--- config.mk ---
export PLATFORM = asap7
export DESIGN_NAME = obstacle_scheduler
export DESIGN_NICKNAME = d
export VERILOG_FILES = /design/src/rtl/dino_pkg.sv /design/src/rtl/obstacle_scheduler_lfsr16.sv /design/src/rtl/obstacle_scheduler.sv
export SDC_FILE = /design/constraint.sdc
export NUM_CORES = 1
export LEC_CHECK = 0
export BUFFER_PORTS_ARGS = -buffer_cell BUFx2_ASAP7_75t_R
export CAP_MARGIN = 20
export CORE_MARGIN = 0.5
export CORE_UTILIZATION = 45
export CORNER = WC
export DETAILED_ROUTE_END_ITERATION = 7
export PLACE_DENSITY = 0.64
export SLEW_MARGIN = 30
export SYNTH_ARGS = -nofsm -noshare
export SYNTH_HDL_FRONTEND = slang
export SYNTH_SLANG_ARGS = --single-unit
--- constraint.sdc ---
# times in ps, capacitances in fF
create_clock -name clk -period 965 [get_ports clk]
set_clock_uncertainty 10 [all_clocks]
set_input_delay 144.75 -clock clk [delete_from_list [all_inputs] [get_ports clk]]
set_output_delay 144.75 -clock clk [all_outputs]
set_load 1 [all_outputs]
--- src/rtl/dino_pkg.sv ---
// Shared constants and encodings for the obstacle scheduler.
package dino_pkg;

  typedef enum logic [1:0] {
    ST_IDLE = 2'd0,
    ST_RUN  = 2'd1,
    ST_HALT = 2'd2
  } state_e;

  typedef enum logic [1:0] {
    OBS_CACTUS_S = 2'b00,
    OBS_CACTUS_L = 2'b01,
    OBS_BIRD_LO  = 2'b10,
    OBS_BIRD_HI  = 2'b11
  } obst_type_e;

  localparam logic [7:0]  SPAWN_X   = 8'd200;
  localparam logic [5:0]  MIN_GAP   = 6'd24;
  localparam logic [2:0]  MAX_SPEED = 3'd4;
  localparam logic [15:0] LFSR_SEED = 16'hACE1;

  // Fibonacci step, taps 16,14,13,11 (bit indices 15,13,12,10), shifting left.
  function automatic logic [15:0] lfsr_next(input logic [15:0] s);
    return {s[14:0], s[15] ^ s[13] ^ s[12] ^ s[10]};
  endfunction

endpackage

--- src/rtl/obstacle_scheduler_lfsr16.sv ---
// Free-running 16-bit LFSR; advances every clock regardless of game state.
module lfsr16
  import dino_pkg::*;
(
  input  logic        clk,
  input  logic        reset,
  output logic [15:0] q
);

  always_ff @(posedge clk or posedge reset) begin
    if (reset) q <= LFSR_SEED;
    else       q <= lfsr_next(q);
  end

endmodule

--- src/rtl/obstacle_scheduler.sv ---
// Two-slot obstacle scheduler: spawns, scrolls and retires obstacles while running.
module obstacle_scheduler
  import dino_pkg::*;
(
  input  logic       clk,
  input  logic       reset,
  input  logic [1:0] game_tick,
  input  logic       game_start_pulse,
  input  logic       game_over_pulse,
  output logic [7:0] obst0_x,
  output logic [7:0] obst1_x,
  output logic [1:0] obst0_type,
  output logic [1:0] obst1_type,
  output logic       obst0_valid,
  output logic       obst1_valid,
  output logic [2:0] speed,
  output logic       spawn_pulse,
  output logic       running
);

  state_e           state_q, state_d;
  logic [1:0][7:0]  x_q, x_d;
  logic [1:0][1:0]  type_q, type_d;
  logic [1:0]       valid_q, valid_d;
  logic [2:0]       speed_q, speed_d;
  logic [5:0]       gap_q, gap_d;
  logic [5:0]       diff_q, diff_d;
  logic             spawn_q, spawn_d;
  logic             running_q;
  logic             sel;
  logic [15:0]      lfsr_q;
  logic             unused_lfsr;

  lfsr16 u_lfsr (.clk(clk), .reset(reset), .q(lfsr_q));
  assign unused_lfsr = ^lfsr_q[15:7];

  always_comb begin
    state_d = state_q;
    case (state_q)
      ST_IDLE, ST_HALT: if (game_start_pulse) state_d = ST_RUN;
      ST_RUN:           if (game_over_pulse)  state_d = ST_HALT;
      default:          state_d = ST_IDLE;
    endcase
  end

  always_comb begin
    x_d     = x_q;
    type_d  = type_q;
    valid_d = valid_q;
    speed_d = speed_q;
    gap_d   = gap_q;
    diff_d  = diff_q;
    spawn_d = 1'b0;
    sel     = 1'b0;
    if (state_q != ST_RUN && state_d == ST_RUN) begin
      valid_d = '0;
      speed_d = 3'd1;
      gap_d   = MIN_GAP;
      diff_d  = '0;
    end else if (state_q == ST_RUN && state_d == ST_RUN) begin
      if (game_tick[0]) begin
        for (int i = 0; i < 2; i++) begin
          if (valid_q[i]) begin
            if (x_q[i] < {5'd0, speed_q}) valid_d[i] = 1'b0;
            else                          x_d[i]     = x_q[i] - {5'd0, speed_q};
          end
        end
        // Spawn looks at post-motion occupancy so a slot freed this tick is reusable.
        if (gap_q != '0) begin
          gap_d = gap_q - 6'd1;
        end else if (!(valid_d[0] && valid_d[1])) begin
          sel          = valid_d[0];
          x_d[sel]     = SPAWN_X;
          type_d[sel]  = lfsr_q[1:0];
          valid_d[sel] = 1'b1;
          gap_d        = MIN_GAP + {1'b0, lfsr_q[6:2]};
          spawn_d      = 1'b1;
        end
      end
      if (game_tick[1]) begin
        diff_d = diff_q + 6'd1;
        if (diff_q == 6'd63 && speed_q < MAX_SPEED) speed_d = speed_q + 3'd1;
      end
    end
  end

  always_ff @(posedge clk or posedge reset) begin
    if (reset) begin
      state_q   <= ST_IDLE;
      x_q       <= '0;
      type_q    <= '0;
      valid_q   <= '0;
      speed_q   <= 3'd1;
      gap_q     <= MIN_GAP;
      diff_q    <= '0;
      spawn_q   <= 1'b0;
      running_q <= 1'b0;
    end else begin
      state_q   <= state_d;
      x_q       <= x_d;
      type_q    <= type_d;
      valid_q   <= valid_d;
      speed_q   <= speed_d;
      gap_q     <= gap_d;
      diff_q    <= diff_d;
      spawn_q   <= spawn_d;
      running_q <= (state_d == ST_RUN);
    end
  end

  assign obst0_x     = x_q[0];
  assign obst1_x     = x_q[1];
  assign obst0_type  = type_q[0];
  assign obst1_type  = type_q[1];
  assign obst0_valid = valid_q[0];
  assign obst1_valid = valid_q[1];
  assign speed       = speed_q;
  assign spawn_pulse = spawn_q;
  assign running     = running_q;

endmodule

--- asap7_excerpts/config.mk ---
# Excerpt of asap7/config.mk
# The design's config.mk overrides what is set with ?=.
export DONT_USE_CELLS          = *x1p*_ASAP7* *xp*_ASAP7*
export DONT_USE_CELLS          += SDF* ICG*
export IO_PLACER_H             ?= M4
export IO_PLACER_V             ?= M5
export PLACE_DENSITY ?= 0.60
export MIN_ROUTING_LAYER       ?= M2
export MIN_CLK_ROUTING_LAYER   ?= M4
export MAX_ROUTING_LAYER       ?= M7
--- asap7_excerpts/tech.lef ---
# Excerpt of asap7/lef/asap7_tech_1x_201209.lef
LAYER M1
  TYPE ROUTING ;
  DIRECTION VERTICAL ;
  PITCH 0.036 ;
  WIDTH 0.018 ;
END M1
LAYER M2
  TYPE ROUTING ;
  DIRECTION HORIZONTAL ;
  WIDTH 0.018 ;
  PITCH 0.045 0.036 ;
END M2
LAYER M3
  TYPE ROUTING ;
  DIRECTION VERTICAL ;
  PITCH 0.036 ;
  WIDTH 0.018 ;
END M3
LAYER M4
  TYPE ROUTING ;
  DIRECTION HORIZONTAL ;
  PITCH 0.048 ;
  WIDTH 0.024 ;
END M4
LAYER M5
  TYPE ROUTING ;
  DIRECTION VERTICAL ;
  PITCH 0.048 ;
  WIDTH 0.024 ;
END M5
LAYER M6
  TYPE ROUTING ;
  DIRECTION HORIZONTAL ;
  PITCH 0.064 ;
  WIDTH 0.032 ;
END M6
LAYER M7
  TYPE ROUTING ;
  DIRECTION VERTICAL ;
  PITCH 0.064 ;
  WIDTH 0.032 ;
  TYPE ROUTING ;
  DIRECTION VERTICAL ;
END M7
# Excerpt of asap7/lef/asap7sc7p5t_28_R_1x_220121a.lef
SITE asap7sc7p5t
  CLASS CORE ;
  SIZE 0.054 BY 0.270 ;
END asap7sc7p5t
--- asap7_excerpts/setRC.tcl ---
# Excerpt of asap7/setRC.tcl
# Resistance in kohm and capacitance in fF, per um of wire. Final timing uses extracted values instead.
set_layer_rc -layer M2 -resistance 4.62311E-02 -capacitance 1.84542E-01
set_layer_rc -layer M3 -resistance 3.63251E-02 -capacitance 1.53955E-01
set_layer_rc -layer M4 -resistance 2.03083E-02 -capacitance 1.89434E-01
set_layer_rc -layer M5 -resistance 1.93005E-02 -capacitance 1.71593E-01
set_layer_rc -layer M6 -resistance 1.18619E-02 -capacitance 1.76146E-01
set_layer_rc -layer M7 -resistance 1.25311E-02 -capacitance 1.47030E-01
set_wire_rc -signal -resistance 3.23151E-02 -capacitance 1.73323E-01
set_wire_rc -clock -resistance 5.13971E-02 -capacitance 1.44549E-01
--- asap7_excerpts/cells.lib ---
/* An excerpt, not the whole library; the values are those that the flow read. It holds, for a
   selection of cell families, the type with the most instances after synthesis. It also covers part
   of the worst setup path after layout. Delay tables are given for some arcs of that path. Of an
   arc's conditions, only those that set its delay on the path are kept. Units and nominal
   conditions, the same in each file, are given once. Other cells, attributes and tables are
   omitted. */
/* asap7/lib/NLDM/asap7sc7p5t_AO_RVT_SS_nldm_211120.lib.gz */
library (asap7sc7p5t_AO_RVT_SS_nldm_211120) {
  delay_model : table_lookup;
  capacitive_load_unit (1,ff);
  leakage_power_unit : "1pW";
  time_unit : "1ps";
  voltage_unit : "1V";
  nom_temperature : 100;
  nom_voltage : 0.63;
  operating_conditions (PVT_0P63V_100C) {
    process : 1;
    temperature : 100;
    voltage : 0.63;
  }
  lu_table_template (delay_template_7x7_x1) {
    variable_1 : input_net_transition;
    variable_2 : total_output_net_capacitance;
  }
  cell (AO21x2_ASAP7_75t_R) {
    area : 0.10206;
    pin (Y) {
      direction : output;
      function : "(A1 * A2) + (B)";
      timing () {
        related_pin : "B";
        timing_sense : positive_unate;
        timing_type : combinational;
        when : "(!A1 * A2)";
        cell_fall (delay_template_7x7_x1) {
          index_1 ("5, 10, 20, 40, 80, 160, 320");
          index_2 ("1.44, 2.88, 5.76, 11.52, 23.04, 46.08, 92.16");
          values ( \
            "38.4399, 43.774, 52.4978, 67.6541, 96.1192, 152.075, 263.587", \
            "39.7375, 45.0613, 53.7826, 68.9471, 97.401, 153.363, 264.876", \
            "42.0918, 47.4237, 56.1538, 71.3187, 99.7846, 155.75, 267.265", \
            "47.041, 52.3515, 61.021, 76.1931, 104.68, 160.657, 272.171", \
            "55.139, 60.6641, 69.5806, 84.8818, 113.386, 169.338, 280.856", \
            "67.0131, 72.8792, 82.3172, 97.9079, 126.645, 182.825, 294.26", \
            "83.2722, 89.7099, 99.6543, 115.884, 145.045, 201.709, 312.868" \
          );
        }
      }
    }
    pin (A1) {
      direction : input;
      capacitance : 0.514953;
    }
    pin (A2) {
      direction : input;
      capacitance : 0.529686;
    }
    pin (B) {
      direction : input;
      capacitance : 0.530288;
    }
  }
}
/* asap7/lib/NLDM/asap7sc7p5t_INVBUF_RVT_SS_nldm_220122.lib.gz */
library (asap7sc7p5t_INVBUF_RVT_SS_nldm_211120) {
  cell (INVx1_ASAP7_75t_R) {
    area : 0.04374;
    leakage_power () {
      value : 707.158;
    }
    pin (Y) {
      direction : output;
      function : "!A";
    }
    pin (A) {
      direction : input;
      capacitance : 0.578766;
    }
  }
}
/* asap7/lib/NLDM/asap7sc7p5t_SEQ_RVT_SS_nldm_220123.lib */
library (asap7sc7p5t_SEQ_RVT_SS_nldm_220123) {
  cell (DFFASRHQNx1_ASAP7_75t_R) {
    area : 0.37908;
    leakage_power () {
      value : 4004.39;
    }
    pin (QN) {
      direction : output;
      function : "IQN";
    }
    pin (CLK) {
      direction : input;
      capacitance : 0.433982;
    }
    pin (D) {
      direction : input;
      capacitance : 0.527811;
    }
    pin (RESETN) {
      direction : input;
      capacitance : 0.704025;
    }
    pin (SETN) {
      direction : input;
      capacitance : 1.02641;
    }
    ff (IQN,IQNN) {
      clear : "!SETN";
      clocked_on : "CLK";
      next_state : "!D";
      preset : "!RESETN";
    }
  }
}
/* asap7/lib/NLDM/asap7sc7p5t_SIMPLE_RVT_SS_nldm_211120.lib.gz */
library (asap7sc7p5t_SIMPLE_RVT_SS_nldm_211120) {
  lu_table_template (delay_template_7x7_x1) {
    variable_1 : input_net_transition;
    variable_2 : total_output_net_capacitance;
  }
  cell (AND5x2_ASAP7_75t_R) {
    area : 0.2916;
    pin (Y) {
      direction : output;
      function : "(A * B * C * D * E)";
      timing () {
        related_pin : "D";
        timing_sense : positive_unate;
        timing_type : combinational;
        cell_fall (delay_template_7x7_x1) {
          index_1 ("5, 10, 20, 40, 80, 160, 320");
          index_2 ("5.76, 11.52, 23.04, 46.08, 92.16, 184.32, 368.64");
          values ( \
            "52.2191, 67.2587, 95.8689, 152.2, 264.207, 487.593, 933.916", \
            "53.8294, 68.8736, 97.4782, 153.821, 265.833, 489.215, 935.545", \
            "57.1816, 72.2282, 100.842, 157.172, 269.183, 492.568, 938.9", \
            "64.2602, 79.3164, 107.935, 164.259, 276.239, 499.656, 945.99", \
            "78.4566, 93.4995, 122.108, 178.374, 290.417, 513.807, 960.141", \
            "100.063, 115.572, 144.17, 200.468, 312.491, 535.965, 982.211", \
            "129.388, 145.608, 174.312, 230.732, 342.852, 566.18, 1012.53" \
          );
        }
      }
    }
    pin (A) {
      direction : input;
      capacitance : 0.930814;
    }
    pin (B) {
      direction : input;
      capacitance : 0.885103;
    }
    pin (C) {
      direction : input;
      capacitance : 0.912315;
    }
    pin (D) {
      direction : input;
      capacitance : 0.881985;
    }
    pin (E) {
      direction : input;
      capacitance : 0.86807;
    }
  }
  cell (FAx1_ASAP7_75t_R) {
    area : 0.20412;
    pin (CON) {
      direction : output;
      function : "(!A * !B) + (!A * !CI) + (!B * !CI)";
      timing () {
        related_pin : "CI";
        timing_sense : negative_unate;
        timing_type : combinational;
        when : "(A * !B)";
        cell_fall (delay_template_7x7_x1) {
          index_1 ("5, 10, 20, 40, 80, 160, 320");
          index_2 ("0.72, 1.44, 2.88, 5.76, 11.52, 23.04, 46.08");
          values ( \
            "19.9923, 26.496, 39.2845, 64.6904, 115.389, 216.713, 419.268", \
            "21.6189, 28.1491, 41.0496, 66.4891, 117.19, 218.527, 421.116", \
            "24.8813, 31.3667, 44.2687, 69.6948, 120.448, 221.717, 424.262", \
            "31.6799, 38.2585, 50.8605, 76.6521, 127.26, 228.32, 430.818", \
            "41.8858, 50.4605, 65.0699, 90.5809, 140.909, 242.211, 444.273", \
            "55.2905, 67.4817, 86.9333, 118.223, 169.359, 269.178, 472.387", \
            "73.302, 89.2543, 116.497, 158.788, 222.967, 325.665, 527.558" \
          );
        }
      }
    }
    pin (SN) {
      direction : output;
      function : "(A * B * !CI) + (A * !B * CI) + (!A * B * CI) + (!A * !B * !CI)";
    }
    pin (A) {
      direction : input;
      capacitance : 1.68142;
    }
    pin (B) {
      direction : input;
      capacitance : 1.83977;
    }
    pin (CI) {
      direction : input;
      capacitance : 1.3961;
    }
  }
  cell (NAND2x1_ASAP7_75t_R) {
    area : 0.08748;
    leakage_power () {
      value : 1019.9;
    }
    pin (Y) {
      direction : output;
      function : "(!A) + (!B)";
    }
    pin (A) {
      direction : input;
      capacitance : 0.924899;
    }
    pin (B) {
      direction : input;
      capacitance : 0.924444;
    }
  }
}
### After elaboration in Yosys (flattened, before gate mapping)

Index checks and enable logic that the tools add are counted.

* register bits: 57
* bits of input ports: 6
* output and inout bits: 27
* logic and storage cells: 111

* $add $sub $neg: 6
* $lt $le $gt $ge: 5
* eq/ne operators: 6
* mux-type cells: 54
* bitwise gates (word level): 10
* reductions and logical operators: 18

Operators with widths (number)
* two-way mux 8 bit: 11
* two-way mux 6 bit: 8
* two-way mux 16 bit: 2
* < comparator 8 x 3 -> 1 bit: 2
* two-way mux 1 bit: 16
* two-way mux 2 bit: 8
* subtractor 8 x 3 -> 8 bit: 2
* two-way mux 3 bit: 4
* AND 10 bit: 1
* NOT 10 bit: 1
* AND reduction 3 bit: 3
* demux 8 bit (select 1 bit): 1
* nonzero test 2 bit: 4
* adder 5 x 5 -> 6 bit (first input constant): 1
* adder 6 x 1 -> 6 bit (second input constant): 1
* equality test 6 bit (second input constant): 1
* bitwise OR 6 bit: 1
* nonzero test 6 bit: 1
* subtractor 6 x 1 -> 6 bit (second input constant): 1
* logical AND 1 bit: 5
* AND reduction 5 bit: 1
* bitwise mux 4 bit: 1
* equality test 2 x 1 -> 1 bit (second input constant): 2
* case mux 2 bit (2 select lines): 1
* 15 further kinds: 20

### Depth between registers and ports, before layout

* depth after elaboration: 17
* gate-level depth with buffers: 12
* gate-level depth less buffers: 10

### Hierarchy

From an unflattened synthesis, not the netlist that was laid out.

* cells, all modules: 299
* area, all modules: 43.536 um2

By module, submodules not included
* obstacle_scheduler: instances 1, cells each 262, area an instance 36.158 um2, seq. area each 15.163 um2
* lfsr16: instances 1, cells each 37, area an instance 7.377 um2, seq. area each 6.065 um2

### Least setup slack after synthesis

Ideal clock, no wire load.

* path kind: flip-flop to flip-flop
* start point: register speed_q[0] (netlist: speed[0])
* end point: register x_q, in the netlist obst1_x[4]
* setup time: 34.1 ps
* data arrival time: 526.4 ps
* required time: 920.9 ps
* setup slack: 394.5 ps
* stages on the path, launching flop included: 13
* path buffers: 2
* clock period less this slack: 570.5 ps
* cells stage by stage: DFFASRHQNx1 BUFx4f INVx5 NAND2x1 FAx1 FAx1 INVx1 AND5x2 OR3x1 BUFx2 NAND2x1 OA211x2 AO21x2

* cells in the longest elaborated chain, start to end: 14
* elaborated cells on any way between the ends: 28
* classes of those cells: add/sub (1); order compare (4); mux (19); bitwise (2); reduce/logical (2)

Ends and longest elaborated chain
* from (decl): RTL line obstacle_scheduler.sv:25 `logic [2:0] speed_q, speed_d;`
* from (signal assigned): RTL line obstacle_scheduler.sv:103 `speed_q <= speed_d;`
* < comparator 8 x 3 -> 1 bit: RTL line obstacle_scheduler.sv:64 `if (x_q[i] < {5'd0, speed_q}) valid_d[i] = 1'b0;`
* two-way mux 1 bit: RTL line obstacle_scheduler.sv:64
* two-way mux 1 bit: RTL line obstacle_scheduler.sv:63 `if (valid_q[i]) begin`
* two-way mux 1 bit: RTL line obstacle_scheduler.sv:61 `if (game_tick[0]) begin`
* two-way mux 1 bit: RTL line obstacle_scheduler.sv:60 `end else if (state_q == ST_RUN && state_d == ST_RUN) begin`
* two-way mux 1 bit: RTL line obstacle_scheduler.sv:55 `if (state_q != ST_RUN && state_d == ST_RUN) begin`
* < comparator 1 x 2 -> 1 bit (implied by the code) / greater-or-equal comparator 1 bit (equally long branches): RTL line obstacle_scheduler.sv:73 `x_d[sel] = SPAWN_X;`
* logical AND 1 bit (implied by the code): RTL line obstacle_scheduler.sv:73
* two-way mux 8 bit (implied by the code): RTL line obstacle_scheduler.sv:73
* demux 8 bit (select 1 bit): RTL line obstacle_scheduler.sv:73
* NOT 10 bit (no line)
* AND 10 bit (no line)
* two-way mux 16 bit: RTL line obstacle_scheduler.sv:71 `end else if (!(valid_d[0] && valid_d[1])) begin`
* two-way mux 16 bit *: RTL line obstacle_scheduler.sv:69 `if (gap_q != '0) begin`
* to (signal assigned): RTL line obstacle_scheduler.sv:90 `x_q <= '0;`
* to (signal assigned): RTL line obstacle_scheduler.sv:100 `x_q <= x_d;`
* to (decl): RTL line obstacle_scheduler.sv:22 `logic [1:0][7:0] x_q, x_d;`

Every way passes the cells marked *; elsewhere a longest branch is shown, timed or not. The select of a mux whose other input is x is not followed.
A chain may end at the register's enable or synchronous reset.

### Worst setup path in the final report

* start point: register speed_q[0] (netlist: speed[0])
* end point: register gap_q[0]

* cells in the longest elaborated chain, start to end: 9
* elaborated cells on any way between the ends: 15
* classes of those cells: order compare (2); eq/ne (1); mux (10); reduce/logical (2)

Ends and longest elaborated chain
* < comparator 8 x 3 -> 1 bit: RTL line obstacle_scheduler.sv:64
* two-way mux 1 bit: RTL line obstacle_scheduler.sv:64
* two-way mux 1 bit: RTL line obstacle_scheduler.sv:63
* two-way mux 1 bit: RTL line obstacle_scheduler.sv:61
* two-way mux 1 bit: RTL line obstacle_scheduler.sv:60
* two-way mux 1 bit: RTL line obstacle_scheduler.sv:55
* logical AND 1 bit *: RTL line obstacle_scheduler.sv:71
* inequality test 3 bit (no line) *
* AND reduction 3 bit (no line) *
* to (signal assigned): RTL line obstacle_scheduler.sv:104 `gap_q <= gap_d;`
* to (decl): RTL line obstacle_scheduler.sv:26 `logic [5:0] gap_q, gap_d;`

Marks and branches as above.

### Use of the excerpt's cells after synthesis

Instances and area
* DFFASRHQNx1: number 56, total area 21.228 um2
* INVx1: number 48, total area 2.100 um2
* NAND2x1: number 27, total area 2.362 um2
* FAx1: number 3, total area 0.612 um2
* AO21x2: number 3, total area 0.306 um2
* AND5x2: number 1, total area 0.292 um2
* types not in the excerpt (33): number 155, total area 16.169 um2
* total: number 293, total area 43.069 um2

### Cell delays on the worst setup path of the routed design

Extracted parasitics: loads include the wires, and delays are computed at the effective capacitance, not at the whole load.

* path kind: flip-flop to flip-flop
* clock arrival at the launching flip-flop: 89.8 ps

Arc by arc
* DFFASRHQNx1: timing arc CLK -> QN, transitions rise -> rise, input wire delay 0.0 ps, input slew 81.5 ps, fanout 7, load capacitance 7.66 fF, cell delay 155.5 ps, arrival at the output 245.3 ps
* INVx5: timing arc A -> Y, transitions rise -> fall, input wire delay 0.7 ps, input slew 130.7 ps, fanout 4, load capacitance 3.14 fF, cell delay 26.7 ps, arrival at the output 272.8 ps
* NAND2x1: timing arc B -> Y, transitions fall -> rise, input wire delay 0.2 ps, input slew 31.2 ps, fanout 1, load capacitance 1.46 fF, cell delay 26.4 ps, arrival at the output 299.3 ps
* FAx1: timing arc CI -> CON, transitions rise -> fall, input wire delay 0.1 ps, input slew 39.7 ps, fanout 1, load capacitance 1.47 fF, cell delay 38.4 ps, arrival at the output 337.8 ps
* FAx1: timing arc CI -> CON, transitions fall -> rise, input wire delay 0.1 ps, input slew 67.0 ps, fanout 3, load capacitance 2.48 fF, cell delay 69.4 ps, arrival at the output 407.3 ps
* INVx1: timing arc A -> Y, transitions rise -> fall, input wire delay 0.3 ps, input slew 105.4 ps, fanout 2, load capacitance 1.38 fF, cell delay 35.2 ps, arrival at the output 442.8 ps
* AND5x2: timing arc D -> Y, transitions fall -> fall, input wire delay 0.1 ps, input slew 38.0 ps, fanout 8, load capacitance 5.21 fF, cell delay 62.0 ps, arrival at the output 504.9 ps
* OR4x1: timing arc C -> Y, transitions fall -> fall, input wire delay 0.3 ps, input slew 36.2 ps, fanout 1, load capacitance 0.61 fF, cell delay 60.6 ps, arrival at the output 565.8 ps
* AO21x2: timing arc B -> Y, transitions fall -> fall, input wire delay 0.0 ps, input slew 22.3 ps, fanout 7, load capacitance 5.54 fF, cell delay 55.4 ps, arrival at the output 621.2 ps
* NAND2x1: timing arc B -> Y, transitions fall -> rise, input wire delay 1.3 ps, input slew 39.7 ps, fanout 3, load capacitance 2.88 fF, cell delay 39.1 ps, arrival at the output 661.6 ps
* AO21x1: timing arc A1 -> Y, transitions rise -> rise, input wire delay 0.1 ps, input slew 83.7 ps, fanout 1, load capacitance 0.62 fF, cell delay 38.7 ps, arrival at the output 700.3 ps

* data arrival time: 700.4 ps
* required time: 1022.7 ps
* setup slack: 322.3 ps

==> flow_metrics.py <==
metrics = {
    "outcome": {
        "status": "finished, final reports clean",
    },
    "timing": {
        "hold_viol_final": 0,
        "finalCritPeriodShare_pct": 66.60,
        "setup_tns_ps": 0,
        "setup_viol": 0,
        "fin_crit_ps": 642.7,
        "relSlewSlack_pct": 33.95,
        "grt_setup_unrepaired": "no",
        "worst_slew_pin_slew_ps": 211.4,
        "final-max-slew-violation-count": 0,
        "max_freq_mhz": 1556,
    },
    "synthesis": {
        "synth.most_common_cell": "DFFASRHQNx1",
        "syn_area_per_cell_um2": 0.1470,
        "yosys_warnings": 1,
        "netlist_instances": 293,
        "yosys-top-cells-area": "DFFASRHQNx1 49%, NAND2x1 5.5%, INVx1 4.9%, AO21x1 3.9%, OAI21x1 3.5%",
        "synth_common_cells": "56 x DFFASRHQNx1, 48 x INVx1, 27 x NAND2x1, 19 x AO21x1, 17 x AND2x2",
        "yosys.cell_types.count": 39,
        "synth_seq_cells": 56,
        "seq_area_frac_synth_pct": 49.29,
        "syn_area_um2": 43.07,
        "synth_top_area_share_pct": 49.29,
        "synth_top_area_cell": "DFFASRHQNx1",
        "ys_async_sr_fraction_pct": 100.0,
        "ys.flop_type": "DFFASRHQNx1",
    },
    "setup_path": {
        "worst-path-stages": 10,
        "critical_path.endpoint_type": "register",
        "critPathTopFamily": "simple AND/OR/NAND/NOR gates",
        "cp_slowest_stage_delay_ps": 155,
        "startpoint_type": "register",
        "crit_buf_inv": 2,
        "reg2reg_slack_ps": 322,
        "reg2regPathDepth": 10,
        "worstPathCellList": "INVx5, NAND2x1, FAx1, FAx1, INVx1, AND5x2, OR4x1, AO21x2, NAND2x1, AO21x1",
        "rr_endpoint": "gap_q[0]",
        "slowest_stage": "DFFASRHQNx1",
        "critPathArrivalTime_ps": 700,
        "rr_startpoint": "speed[0]",
        "critical_path_class": "register to register",
        "cp.required_ps": 1023,
        "cp_max_fo": 8,
    },
    "power_and_ir_drop": {
        "p_per_area_mw_per_mm2": 1802,
        "pwr-share-comb_pct": 23.6,
        "internal_power_uw": 55.03,
        "p_sw_uw": 34.02,
        "swShare_pct": 37.99,
        "leakagePower_nw": 510.2,
        "p_clk_share_pct": 27.5,
        "share_seq_of_total_power_pct": 49.0,
        "ir_worst_vdd_v": 0.0006876,
        "power_uw": 89.56,
    },
    "hold_path": {
        "hold_depth": 1,
        "hold_path_class": "register to register",
        "hold_end": "u_lfsr.q[15]",
        "min_from": "u_lfsr.q[14]",
    },
    "drt": {
        "remaining_drc_errors": 0,
        "drt-initial-drc-count": 134,
        "m2Wirelength_um": 289,
        "first_pass_iters": 3,
        "finalWirelength_um": 717,
        "wl_per_cell_um": 1.590,
        "num_vias": 2792,
        "ant_nets": 0,
        "wl_m3_um": 371,
        "detail_route.vias_per_cell": 6.191,
        "wl_m4_um": 41,
    },
    "cts": {
        "clock_tree.root_cell": "BUFx2",
        "cts_hold_buffers": 0,
        "clock_sinks": 56,
        "clkTransAtPathRegs_ps": 85,
        "cts_tree": "done",
        "cts_max_level": 2,
        "cts_setup_buffers": 0,
        "clk_path_buf_depth": 2,
        "post_cts_resized": 0,
        "clk_latency_ps": 93,
        "cts_made_buffers": 5,
    },
    "floorplan": {
        "design.die.area_um2": 116.3,
        "io_pins": 33,
        "initial_core_util_pct": 45.59,
        "die_y_um": 10.78,
        "fp.dieW_um": 10.78,
        "core_area_um2": 94.48,
        "row_count": 36,
    },
    "layout": {
        "drive_above_1_share_pct": 26.91,
        "postLayoutCoreUtil_pct": 52.59,
        "antenna_cells": 0,
        "area_growth_pct": 15.37,
        "nNetsFinal": 387,
        "fill_cells": 511,
    },
    "job": {
        "maxCapViolCount": 0,
    },
    "global_routing": {
        "grt_remaining_overflow": 0,
        "grt.total_usage_pct": 8.173,
        "grt_pass1_vias": 2551,
        "grt_max_degree": 38,
        "grt_pass1_wl_um": 1189,
    },
    "placed_design": {
        "place_congestion": 0.5704,
        "portBuffers": 32,
        "dp_hpwl_um": 547.4,
    },
}
## metrics by stage
step           worst slack, ps  cells  hold WS (ps)  area, um^2
2_1_floorplan            394.5    348         57.23       45.48
3_3_place_gp             339.7    443         57.95       49.00
3_5_place_dp             335.3    443         58.81       49.00
4_1_cts                  319.5    451         48.84       49.69
5_1_grt                  298.3    451         55.22       49.69
6_report                 322.3    451         45.94       49.69
## area by class of cell
class | count | area (um^2) | area share, %
tap | 72 | 2.100 | 4.225
clock buffer | 5 | 0.3645 | 0.7336
sequential | 56 | 21.23 | 42.72
inverter | 53 | 2.479 | 4.988
clock inverter | 3 | 0.3208 | 0.6455
tie | 56 | 2.449 | 4.930
multi-input combinational | 173 | 18.34 | 36.91
timing repair buffer | 33 | 2.406 | 4.842
## power groups by stage
stage               Sequential, mW  Clock (mW)  Combinational (mW)
floorplan                   0.0442           0              0.0183
global placement            0.0450           0              0.0211
detailed placement          0.0450           0              0.0212
CTS                         0.0438      0.0251              0.0212
global route                0.0443      0.0266              0.0225
finish                      0.0439      0.0246              0.0211
## metal layers
metal  global-route usage, %  share of wire [%]  vias to the layer above
M4                     1.857                5.7                       28
M1                         -                  -                     1075
M6                         0                  0                        0
M3                     16.07                 52                      112
M5                     2.069                2.1                        0
M2                     20.22                 40                     1577
M7                         0                  0                        -
## state kept, by name, indices dropped and copies added, names as in the netlist
| signal | count |
|---|---|
| state_q | 2 |
| gap_q | 6 |
| obst1_x | 8 |
| obst0_x | 8 |
| speed | 3 |
| spawn_pulse | 1 |
| obst0_type | 2 |
| u_lfsr.q | 16 |
| obst1_type | 2 |
| valid_q | 2 |
| diff_q | 6 |
## worst reg2reg max path: cells and delay by family, from the launching register on
family | cells | stage delay, ps
buf+inv | 2 | 63
simple gates | 4 | 190
flops | 1 | 155
fa+ha+maj | 2 | 108
compound gates | 2 | 94
## logic make-up after synthesis
group,count (synthesis),synth area share [%]
XOR/XNOR,8,3.013
AO/OA/AOI/OAI,68,17.87
flip-flops,56,49.29
buffers and inverters,63,8.023
AND/OR/NAND/NOR,94,20.28
adder cells (fa/ha/maj),3,1.422
other,1,0.1016
## how the worst max path moves through the flow
stage	from	to	slack (ps)
2_1_floorplan	speed[0]	obst1_x[4]	394
3_3_place_gp	speed[0]	obst1_x[4]	340
3_5_place_dp	speed[0]	obst1_x[4]	335
4_1_cts	speed[0]	obst1_x[4]	320
5_1_grt	speed[0]	obst1_x[4]	298
6_report	speed[0]	gap_q[0]	322
## cells in the final DEF (no fill, tap or decap), drive strengths merged
cell type   n
DFFASRHQN  56
AOI21       4
AOI22       1
AOI211      2
OA211       7
TIEHI      56
AO211       1
OR5         2
INV        56
NAND2      27
AO222       1
NOR2        5
AND2       17
AND3       12
OAI21      13
OA222       1
FA          3
BUF        38
AO21       22
AND5        4
OR4         7
OA21       11
XOR2        5
AND4        3
AO221       3
OAI22       2
OR2         5
OR3        12
XNOR2       3
(Power assumes the default switching activity.)
